**src/rtl/ifetch_queue.sv**
```systemverilog
// Instruction prefetch queue: owns the PC, fetches over req/ack and buffers {pc, inst} for decode.
// Optional IFQ_BYPASS_EN: an empty-queue fetch result is presented to decode in its completion cycle.
module ifetch_queue #(
   parameter int          DEPTH    = 4,
   parameter logic [31:0] RESET_PC = 32'h0000_0000
) (
   input  logic        clk,
   input  logic        rst,
   output logic        imem_req,
   output logic [31:0] imem_addr,
   input  logic        imem_ack,
   input  logic [31:0] imem_rdata,
   input  logic        redirect,
   input  logic [31:0] redirect_pc,
   output logic        out_valid,
   input  logic        out_ready,
   output logic [31:0] out_inst,
   output logic [31:0] out_pc
);
   // state  | meaning
   // S_IDLE | no request outstanding
   // S_WAIT | request outstanding, result goes to the queue
   // S_DROP | request outstanding, result discarded after a redirect

   localparam int AW = $clog2(DEPTH);
   localparam int CW = AW + 1;
   localparam logic [31:0] PC_MASK = 32'hFFFF_FFFC;

   typedef enum logic [1:0] {S_IDLE, S_WAIT, S_DROP} state_t;

   state_t          r_state;
   state_t          w_state_next;
   logic [31:0]     r_fetch_pc;
   logic [31:0]     r_addr;
   logic [31:0]     r_mem_inst [DEPTH];
   logic [31:0]     r_mem_pc   [DEPTH];
   logic [AW-1:0]   r_wptr;
   logic [AW-1:0]   r_rptr;
   logic [CW-1:0]   r_cnt;

   logic [31:0]     w_redirect_pc;
   logic            w_complete;
   logic            w_fill;
   logic            w_fifo_empty;
   logic            w_bypass;
   logic            w_out_valid;
   logic            w_take;
   logic            w_push;
   logic            w_pop;
   logic [CW-1:0]   w_cnt_next;
   logic            w_has_room;
   logic            w_issue_idle;
   logic            w_issue_next;

   assign w_redirect_pc = redirect_pc & PC_MASK;
   assign w_complete    = (r_state != S_IDLE) && imem_ack;
   assign w_fill        = (r_state == S_WAIT) && w_complete && !redirect;
   assign w_fifo_empty  = (r_cnt == '0);

`ifdef IFQ_BYPASS_EN
   assign w_bypass = w_fill && w_fifo_empty;
`else
   assign w_bypass = 1'b0;
`endif

   assign w_out_valid = !w_fifo_empty || w_bypass;
   assign w_take      = w_out_valid && out_ready && !redirect;
   // A bypassed result that decode takes immediately never occupies a slot.
   assign w_push      = w_fill && !(w_bypass && out_ready);
   assign w_pop       = w_take && !w_fifo_empty;
   assign w_cnt_next  = r_cnt + {{(CW-1){1'b0}}, w_push} - {{(CW-1){1'b0}}, w_pop};
   assign w_has_room  = (w_cnt_next < CW'(DEPTH));

   assign w_issue_idle = (r_state == S_IDLE) && (w_state_next == S_WAIT);
   assign w_issue_next = w_fill && (w_state_next == S_WAIT);

   always_ff @(posedge clk) begin
      if (!rst) begin
         r_state <= S_IDLE;
      end else begin
         r_state <= w_state_next;
      end
   end

   always_comb begin
      w_state_next = r_state;
      case (r_state)
         S_IDLE: begin
            if (!redirect && w_has_room) begin
               w_state_next = S_WAIT;
            end
         end
         S_WAIT: begin
            if (w_complete) begin
               w_state_next = (!redirect && w_has_room) ? S_WAIT : S_IDLE;
            end else if (redirect) begin
               w_state_next = S_DROP;
            end
         end
         S_DROP: begin
            if (w_complete) begin
               w_state_next = S_IDLE;
            end
         end
         default: w_state_next = S_IDLE;
      endcase
   end

   always_comb begin
      imem_req  = (r_state != S_IDLE);
      imem_addr = r_addr;
      out_valid = w_out_valid;
      out_inst  = 32'h0;
      out_pc    = 32'h0;
      if (!w_fifo_empty) begin
         out_inst = r_mem_inst[r_rptr];
         out_pc   = r_mem_pc[r_rptr];
      end else if (w_bypass) begin
         out_inst = imem_rdata;
         out_pc   = r_fetch_pc;
      end
   end

   always_ff @(posedge clk) begin
      if (!rst) begin
         r_fetch_pc <= RESET_PC & PC_MASK;
         r_addr     <= RESET_PC & PC_MASK;
         r_wptr     <= '0;
         r_rptr     <= '0;
         r_cnt      <= '0;
      end else begin
         if (redirect) begin
            r_fetch_pc <= w_redirect_pc;
         end else if (w_fill) begin
            r_fetch_pc <= r_fetch_pc + 32'd4;
         end

         if (w_issue_idle) begin
            r_addr <= r_fetch_pc;
         end else if (w_issue_next) begin
            r_addr <= r_fetch_pc + 32'd4;
         end

         if (redirect) begin
            r_wptr <= '0;
            r_rptr <= '0;
            r_cnt  <= '0;
         end else begin
            if (w_push) begin
               r_wptr <= r_wptr + AW'(1);
            end
            if (w_pop) begin
               r_rptr <= r_rptr + AW'(1);
            end
            r_cnt <= w_cnt_next;
         end
      end
   end

   always_ff @(posedge clk) begin
      if (rst && w_push) begin
         r_mem_inst[r_wptr] <= imem_rdata;
         r_mem_pc[r_wptr]   <= r_fetch_pc;
      end
   end

endmodule
```
**config.mk**
```make
export PLATFORM = ihp-sg13g2
export DESIGN_NAME = ifetch_queue
export DESIGN_NICKNAME = d
export VERILOG_FILES = /design/src/rtl/ifetch_queue.sv
export SDC_FILE = /design/constraint.sdc
export NUM_CORES = 1
export LEC_CHECK = 0
export CAP_MARGIN = 20
export CORE_ASPECT_RATIO = 0.9
export CORE_UTILIZATION = 55
export CTS_BUF_LIST = sg13g2_buf_8
export CTS_CLUSTER_DIAMETER = 100
export DETAILED_ROUTE_END_ITERATION = 12
export DONT_BUFFER_PORTS = 1
export HOLD_SLACK_MARGIN = 0.06
export PLACE_DENSITY = 0.74
export SLEW_MARGIN = 15
export SYNTH_ARGS = -nofsm -noshare
export SYNTH_HDL_FRONTEND = slang
export SYNTH_SLANG_ARGS = --single-unit
```
**constraint.sdc**
```tcl
create_clock -name clk -period 1.9 [get_ports clk]
set_clock_uncertainty 0.15 [all_clocks]
set_input_delay 0.095 -clock clk [delete_from_list [all_inputs] [get_ports clk]]
set_output_delay 0.095 -clock clk [all_outputs]
set_load 0.02 [all_outputs]
```
==> results of run 1 <==
==> flip-flops by register name (all words and copies together), names as in the netlist, named ones only <==
register / flops
r_mem_inst: 128
r_mem_pc: 120
r_wptr: 2
imem_addr: 30
r_fetch_pc: 30
r_cnt: 3
r_rptr: 2
r_state: 2
==> cell usage after synthesis, drive strengths merged, types with 17 or more instances <==
cell type and n:
a221oi 22, nor3 26, nand2 51, inv 17, a22oi 27, o21ai 61
mux4 62, dfrbpq 319, nor2 78, buf 135, mux2 237, a21oi 46
nor2b 67
==> report_power, final <==
part | switching (mW) | internal [mW] | total [mW]
clock | 1.65 | 1.90 | 3.55
combinational | 0.380 | 0.587 | 0.967
sequential | 0.147 | 9.51 | 9.65
total | 2.17 | 12.0 | 14.2
==> critical path, cell delays in order <==
cell	delay [ps]
dlygate4sd3_1	450
nand2_1	180
or2_2	210
buf_2	140
buf_2	140
o21ai_1	110
a221oi_1	80
dlygate4sd3_1	410
nor2_1	50
==> metrics by stage <==
step,utilization (%),setup TNS (ps),area [um^2]
2_1_floorplan,-,0,30500
3_3_place_gp,60.8,0,30600
3_5_place_dp,60.8,0,30600
4_1_cts,65.7,0,33100
5_1_grt,66.0,-3.61,33300
6_report,66.0,0,33300
==> cell families (layout without fill, tap and decap cells) <==
family                    count (synthesis)  in the layout  synth area share [%]
DFF                                     319            319                  55.5
xor gates and xnor gates                  8              8                 0.412
buffers and inverters                   152            327                  4.80
and+or+nand+nor                         299            299                  9.42
other                                     2            323                0.0516
muxes                                   299            299                  23.7
AOI/OAI and AO/OA                       167            167                  6.14
==> worst min-delay path by stage <==
stage,slack (ps),endpoint,cells past startpoint,start
floorplan,70,r_mem_inst[0][0]$_DFFE_PP_,1,imem_rdata[0]
global placement,20,r_state[1]$_SDFF_PN0_,1,imem_ack
detailed placement,20,r_state[1]$_SDFF_PN0_,1,imem_ack
CTS,70,imem_addr[4]$_SDFFE_PN0P_,5,out_ready
global route,90,imem_addr[6]$_SDFFE_PN0P_,5,out_ready
finish,100,imem_addr[4]$_SDFFE_PN0P_,5,out_ready
==> metal layers <==
metal / vias to the layer above / track usage, % / part of all wire [%]
Metal1: 5460 / - / -
Metal2: 4798 / 24.6 / 53
Metal3: 194 / 16.8 / 45
Metal4: 0 / 0.0939 / 2.1
Metal5: - / 0 / 0
==> area by class of cell <==
type / count / area [um^2] / area share, %
Sequential cell: 319 / 15600 / 47.0
Multi-Input combinational cell: 773 / 11200 / 33.6
Clock inverter: 1 / 5.44 / 0.0164
Tie cell: 323 / 2340 / 7.05
Clock buffer: 49 / 1160 / 3.47
Inverter: 17 / 92.5 / 0.278
Timing Repair Buffer: 260 / 2860 / 8.61
==> what timing repair did <==
item | in CTS | in global routing
hold buffers | 80 | 3
setup endpoints to repair | 0 | 37
setup buffers | 0 | 7
resized for setup | 0 | 9
hold endpoints to repair | 182 | 6
==> results.yml, run 1 <==
worst_setup_path:
  crit_fanout: 8
  startpoint: "imem_ack"
  rrSetupSlack_ps: 80
  required_ps: 1920
  cp-end-kind: "flop"
  r2r-start: "r_state[1]$_SDFF_PN0_"
  path_class: "primary input to flop"
  crit_end: "r_fetch_pc[9]$_SDFFE_PN0P_"
  reg2reg_depth: 8
  reg2reg_to: "r_fetch_pc[9]$_SDFFE_PN0P_"
  start_kind: "primary input"
  arrival_ps: 1880
sta:
  worst_pin_slew_ps: 336
  finalCriticalPeriod_ps: 1860
  fin_ws_ps: 39.3
  setup_viol: 0
  period_share_pct: 97.9
  hold_ws_ps: 102
  hold_violations: 0
  drv_fanout: 0
  maxSlewViolCount: 0
  max_freq_mhz: 537
  rsz0062_at_grt: "true"
  slew_headroom_pct: 86.6
place:
  post-place-ws_ps: 73.9
  dp.final_hpwl_mm: 40.5
  port_buffers: 0
  dp_cells: 1598
  gp_congestion: 0.524
logic_synthesis:
  syn_avg_cell_area_um2: 22.6
  yosys.area.top_type_share_pct: 55.5
  synth_ff_type: "dfrbpq_1"
  netlist_top_cells_area: "dfrbpq_1 56%, mux2_1 15%, mux4_1 8.4%"
  syn-cell-area_um2: 28200
  yosysSeqAreaShare_pct: 55.5
  ys_seq_elements: 319
  synth_cell_type_count: 37
  synth_top_cell_by_area: "dfrbpq_1"
  ys_warn_count: 1
  synthCells: 1246
clock_network:
  clk_pin_slew_ps: 40
  insertion_delay_ps: 290
  cts-root-buf: "buf_8"
  htree_levels: 3
  cts_buffers: 49
  cts_max_path_buffers: 3
  clkSinkCount: 319
  cts_tree: "done"
worst_hold_path:
  hp-class: "primary input to flop"
floorplanning:
  core_um2: 50400
  chipWidth_um: 273
  nWellTaps: 0
  top_level_ports: 167
  die_h_um: 250
  dieArea_um2: 68300
  rows: 56
  start_util_pct: 55.9
global_routing:
  antenna_found_initial: 0
  grt_max_degree: 27
  grt.overflow.total: 0
  grt_pass1_wl_mm: 81.3
  grt_usage_pct: 10.2
  grt_pass1_vias: 11159
detailed_routing:
  dr_wl_metal4_mm: 1.16
  dr.first_iter.drc_count: 657
  vias_per_cell: 6.00
  drc_errors: 0
  wl_metal3_mm: 24.4
  wl_metal2_mm: 28.4
  ant_nets: 0
  drtPass1Iterations: 4
  wire_per_inst_um: 31.0
  via_count: 10452
  routed_wl_mm: 53.9
layout:
  n_antenna_cell: 0
  mostFrequentLayoutCells: "319 x dfrbpq_1, 319 x tiehi, 237 x mux2_1, 132 x buf_1, 83 x dlygate4sd3_1"
  syn_to_final_growth_pct: 18.2
  drive_gt1_share_pct: 6.49
  fillers: 2289
  fin_nets: 1812
  final_cell_count_no_fill: 1742
outcome:
  status: "complete, no violations"
flow_run:
  cap_violations: 0
power:
  power.leakage_nw: 1280
  ir_worst_vdd_uv: 3730
  powerDensity_nw_per_um2: 426
  power_mw: 14.2
No activity file was read; power rests on OpenSTA's default activity.
==> inputs of run 2 (changes only) <==
--- a/config.mk
+++ b/config.mk
@@ -14,6 +14,7 @@
 export DONT_BUFFER_PORTS = 1
 export HOLD_SLACK_MARGIN = 0.06
 export PLACE_DENSITY = 0.74
+export SKIP_CTS_REPAIR_TIMING = 1
 export SLEW_MARGIN = 15
 export SYNTH_ARGS = -nofsm -noshare
 export SYNTH_HDL_FRONTEND = slang
==> constraint.sdc (replaced) <==
create_clock -name clk -period 2.3 [get_ports clk]
set_clock_uncertainty 0.15 [all_clocks]
set_input_delay 0.115 -clock clk [delete_from_list [all_inputs] [get_ports clk]]
set_output_delay 0.115 -clock clk [all_outputs]
set_load 0.02 [all_outputs]
==> run 2 against run 1 <==
Compared with the run above:
- wire length fell by 1.2%
- worst setup slack improved by 78 ps
- critical path depth rose by 1
- clock power fell by 17%
- the flow now finishes with violations (fanout limit)
- via count fell by 1.7%
- hold slack got worse by 95 ps
- global-route usage fell by 0.37 points
- sequential share of layout area rose by 0.65 points
- core utilization fell by 0.91 points
- first-iteration DRC count fell by 14%
- non-clock buffer count fell by 41
- critical endpoint is now r_fetch_pc[5]$_SDFFE_PN0P_
- critical path type unchanged
- design area fell by 1.4%
==> results.yml, run 2 (synthesis results as in run 1) <==
layout:
  multi_input_area_um2: 11200
  syn_to_final_growth_pct: 16.6
  final_cell_count_no_fill: 1701
  largest_register_ffs: 128
  drive_gt1_share_pct: 4.70
  fin_util_pct: 65.1
  mostFrequentLayoutCells: "319 x dfrbpq_1, 319 x tiehi, 237 x mux2_1, 116 x buf_1, 85 x dlygate4sd3_1"
  largestRegisters: "r_mem_inst: 128 flops, r_mem_pc: 120 flops"
  fin_nets: 1771
  largest-register: "r_mem_inst"
  ff_latch_area_um2: 15600
  fillers: 2341
  n_antenna_cell: 0
power:
  ir_worst_vdd_uv: 6650
  power_mw: 11.7
  powerDensity_nw_per_um2: 356
  power.leakage_nw: 1290
detailed_routing:
  via_count: 10273
  wire_per_inst_um: 31.3
  vias_per_cell: 6.04
  ant_nets: 0
  drtPass1Iterations: 5
  drc_errors: 0
  routed_wl_mm: 53.3
  dr.first_iter.drc_count: 563
clock_network:
  cts_tree: "done"
  cts_max_path_buffers: 3
  insertion_delay_ps: 290
  clk_pin_slew_ps: 40
  clkSinkCount: 319
  cts_buffers: 49
  htree_levels: 3
  cts-root-buf: "buf_8"
sta:
  fin_setup_tns_ps: 0
  max_freq_mhz: 458
  drv_fanout: 1
  finalCriticalPeriod_ps: 2180
  worst_pin_slew_ps: 514
  period_share_pct: 94.9
  maxSlewViolCount: 0
  setup_viol: 0
  hold_violations: 0
  slew_headroom_pct: 79.5
floorplanning:
  die_h_um: 250
  rows: 56
  start_util_pct: 55.9
  top_level_ports: 167
  chipWidth_um: 273
  nWellTaps: 0
  core_um2: 50400
  dieArea_um2: 68300
global_routing:
  antenna_found_initial: 0
  grt_pass1_vias: 10490
  grt_usage_pct: 9.83
  grt_pass1_wl_mm: 78.0
  grt.overflow.total: 0
  grt_max_degree: 37
worst_setup_path:
  crit_path_max_incr_delay_ps: 450
  required_ps: 2310
  critPathSlowestCell: "dlygate4sd3_1"
  start_kind: "primary input"
  reg2reg_depth: 9
  r2r-start: "r_state[1]$_SDFF_PN0_"
  cp-end-kind: "flop"
  reg2reg_to: "r_fetch_pc[5]$_SDFFE_PN0P_"
  path_class: "primary input to flop"
  crit_fanout: 7
  path_cells: "dlygate4sd3_1 > nand2_1 > nor2_2 > buf_1 > nor2_1 > buf_1 > a21o_1 > a221oi_1 > dlygate4sd3_1 > nor2_1"
  rrSetupSlack_ps: 140
  arrival_ps: 2190
place:
  gp_congestion: 0.523
  port_buffers: 0
  dp.final_hpwl_mm: 39.8
  dp_cells: 1566
flow_run:
  cap_violations: 0
worst_hold_path:
  hold_end: "r_fetch_pc[22]$_SDFFE_PN0P_"
  hold_path.startpoint: "redirect"
  hp-class: "primary input to flop"
  hold_depth: 5
outcome:
  status: "complete, but fails checks"
  violations: "fanout limit"
run 2: cell count changes in the layout (fill, tap and decap cells not counted), sizes merged:
cell,change
buf,-43
dlygate4sd3,+2
run 2: cell type report:
class	count	area share, %
clock inverter	1	0.0166
multi-input combinational	773	34.0
inverter	17	0.282
clock buffer	49	3.52
sequential	319	47.6
tie	323	7.14
timing repair buffer	219	7.40
run 2: worst max path at each step:
stage          cells after the start                        start  slack (ps)                          end
6_report                          10                     imem_ack         120   r_fetch_pc[5]$_SDFFE_PN0P_
5_1_grt                           10                     imem_ack          -5   r_fetch_pc[5]$_SDFFE_PN0P_
4_1_cts                            4                         flop         360                   out_pc[25]
3_5_place_dp                       8   r_fetch_pc[2]$_SDFFE_PN0P_         380   imem_addr[25]$_SDFFE_PN0P_
3_3_place_gp                       7  r_fetch_pc[12]$_SDFFE_PN0P_         450   imem_addr[31]$_SDFFE_PN0P_
2_1_floorplan                      9  r_fetch_pc[12]$_SDFFE_PN0P_         800  r_fetch_pc[26]$_SDFFE_PN0P_
run 2: power breakdown:
part / switching (mW) / internal, mW / total, mW
clock: 1.35 / 1.57 / 2.93
sequential: 0.122 / 7.85 / 7.98
combinational: 0.308 / 0.484 / 0.792
run 2: worst max-delay path: cells and delay by family:
family,cells,cell delay [ps]
buf+inv,4,1240
compound gates,2,270
simple gates,4,560
run 2: metal layers:
layer / vias up / routed length [um] / track usage, % / part of all wire, %
Metal2: 4712 / 28000 / 23.4 / 53
Metal1: 5375 / - / - / -
Metal3: 186 / 24000 / 16.5 / 45
Metal5: - / 0 / 0 / 0
Metal4: 0 / 1250 / 0.0313 / 2.3
run 2: stage by stage:
stage | area [um^2] | hold slack (ps) | setup WS [ps]
3_5_place_dp | 30300 | 39.1 | 377
4_1_cts | 31400 | -274 | 358
5_1_grt | 32800 | 67.9 | -4.54
6_report | 32800 | 7.66 | 117
2_1_floorplan | 30500 | 94.2 | 799
3_3_place_gp | 30300 | 39.1 | 449
==> inputs of run 3 (changes only) <==
--- a/config.mk
+++ b/config.mk
@@ -5,15 +5,16 @@
 export SDC_FILE = /design/constraint.sdc
 export NUM_CORES = 1
 export LEC_CHECK = 0
+export BUFFER_PORTS_ARGS = -buffer_cell sg13g2_buf_2
 export CAP_MARGIN = 20
 export CORE_ASPECT_RATIO = 0.9
 export CORE_UTILIZATION = 55
 export CTS_BUF_LIST = sg13g2_buf_8
 export CTS_CLUSTER_DIAMETER = 100
 export DETAILED_ROUTE_END_ITERATION = 12
-export DONT_BUFFER_PORTS = 1
 export HOLD_SLACK_MARGIN = 0.06
-export PLACE_DENSITY = 0.74
+export PLACE_DENSITY = 0.78
+export RECOVER_POWER = 25
 export SKIP_CTS_REPAIR_TIMING = 1
 export SLEW_MARGIN = 15
 export SYNTH_ARGS = -nofsm -noshare
==> run 3 against run 2 <==
Compared with the run above:
- the flow now finishes without violations
- core utilization up 2.2 points
- register-to-register slack improved by 140 ps
- clock power about the same
- design area grew 3.3%
- final cell count is 8.9% higher
- sequential share of layout area decreased by 1.5 points
- critical endpoint is now r_mem_inst[1][15]$_DFFE_PP_
==> results.yml, run 3 (synthesis results as in run 1) <==
worst_setup_path:
  reg2reg_depth: 6
  cp_top_family: "buffers and inverters"
  r2r-start: "r_fetch_pc[10]$_SDFFE_PN0P_"
  cp_num_buf_inv: 4
  arrival_ps: 2090
  cp-end-kind: "flop"
  crit_fanout: 8
  crit_path_max_incr_delay_ps: 380
  start_kind: "primary input"
  path_class: "primary input to flop"
  cpMostUsedCell: "buf_1"
  critPathSlowestCell: "dlygate4sd3_1"
  reg2reg_to: "r_fetch_pc[26]$_SDFFE_PN0P_"
  path_cells: "dlygate4sd3_1 > buf_1 > nand2_1 > nor2_1 > nand4_1 > buf_1 > buf_1 > mux2_1"
  rrSetupSlack_ps: 280
  required_ps: 2310
detailed_routing:
  dr.first_iter.drc_count: 624
  ant_nets: 0
  wire_per_inst_um: 29.7
  vias_per_cell: 5.79
  routed_wl_mm: 55.1
  via_count: 10729
  drtPass1Iterations: 5
  drc_errors: 0
sta:
  finalCriticalPeriod_ps: 2070
  period_share_pct: 90.1
  max_freq_mhz: 483
  fin_setup_tns_ps: 0
  slew_headroom_pct: 75.7
  drv_fanout: 0
  rsz0062_at_grt: "false"
  setup_viol: 0
  hold_violations: 0
  worst_pin_slew_ps: 609
  maxSlewViolCount: 0
power:
  ir_worst_vdd_uv: 4990
  power.leakage_nw: 1240
  powerDensity_nw_per_um2: 346
layout:
  fin_nets: 1922
  largest_register_ffs: 128
  largestRegisters: "r_mem_inst: 128 flops, r_mem_pc: 120 flops"
  mostFrequentLayoutCells: "319 x dfrbpq_1, 319 x tiehi, 237 x mux2_1, 173 x buf_1, 131 x buf_2"
  final_cell_count_no_fill: 1852
  largest-register: "r_mem_inst"
  drive_gt1_share_pct: 10.4
  syn_to_final_growth_pct: 20.4
  fillers: 2261
  fin_util_pct: 67.3
  n_antenna_cell: 0
floorplanning:
  rows: 56
  top_level_ports: 167
  dieArea_um2: 68300
  start_util_pct: 55.9
  nWellTaps: 0
  die_h_um: 250
  chipWidth_um: 273
  core_um2: 50400
clock_network:
  cts_max_path_buffers: 3
  cts_buffers: 49
  cts-root-buf: "buf_8"
  cts_tree: "done"
  clkSinkCount: 319
  htree_levels: 3
  insertion_delay_ps: 290
  clk_pin_slew_ps: 30
worst_hold_path:
  hp-class: "primary input to flop"
  hold_depth: 3
  hold_end: "r_state[0]$_SDFF_PN0_"
  hold_path.startpoint: "redirect"
place:
  port_buffers: 160
  dp.final_hpwl_mm: 42.2
  gp_congestion: 0.541
  dp_cells: 1737
global_routing:
  grt_pass1_wl_mm: 82.6
  grt_usage_pct: 10.3
  grt_pass1_vias: 11417
  grt_max_degree: 9
  grt.overflow.total: 0
  antenna_found_initial: 0
outcome:
  status: "complete, no violations"
flow_run:
  cap_violations: 0
-- run 3: cell types whose count changed in the layout (fill, tap and decap cells not counted), sizes merged --
cell,before,now
buf,183,354
dlygate4sd3,85,65
-- run 3: per-layer routing --
metal   GRT usage (%)  wire [um]
Metal5              0         20
Metal2           24.7      29300
Metal3           16.9      24600
Metal4          0.207       1140
-- run 3: worst max path at each step --
stage | startpoint | end | slack, ps | cells past startpoint
after floorplan | r_fetch_pc[12]$_SDFFE_PN0P_ | r_fetch_pc[26]$_SDFFE_PN0P_ | 800 | 9
after global placement | r_fetch_pc[12]$_SDFFE_PN0P_ | r_fetch_pc[26]$_SDFFE_PN0P_ | 390 | 6
after detailed placement | redirect | r_mem_pc[0][16]$_DFFE_PP_ | 320 | 7
after CTS | r_cnt[2]$_SDFF_PP0_ | out_pc[16] | 230 | 5
after global routing | r_cnt[2]$_SDFF_PP0_ | out_pc[27] | 70 | 5
final | imem_ack | r_mem_inst[1][15]$_DFFE_PP_ | 230 | 8
-- run 3: per-stage QoR --
stage / hold WS [ps] / power, mW / area, um^2 / setup slack [ps]
after floorplan: 94.2 / 8.60 / 30500 / 799
after global placement: 123 / 8.78 / 31800 / 385
after detailed placement: 130 / 8.81 / 31800 / 319
after CTS: -173 / 11.7 / 32900 / 233
after global routing: 50.3 / 12.0 / 33900 / 72.5
final: 55.9 / 11.7 / 33900 / 228
-- run 3: worst min-delay path: cells and delay by family --
kind,cells,cell delay (ps)
and+or+nand+nor,2,240
buffers and inverters,1,100
-- run 3: area by class of cell --
type	count	area [um^2]	area share [%]
sequential	319	15600	46.1
clock buffer	49	1160	3.41
tie	323	2340	6.91
inverter	17	92.5	0.273
clock inverter	1	5.44	0.0161
timing repair buffer	370	3530	10.4
multi-input combinational	773	11200	32.9
-- run 3: power breakdown --
part           total, mW  internal, mW  switching (mW)
logic              0.846         0.501           0.344
registers           7.97          7.85           0.111
clock network       2.91          1.57            1.34
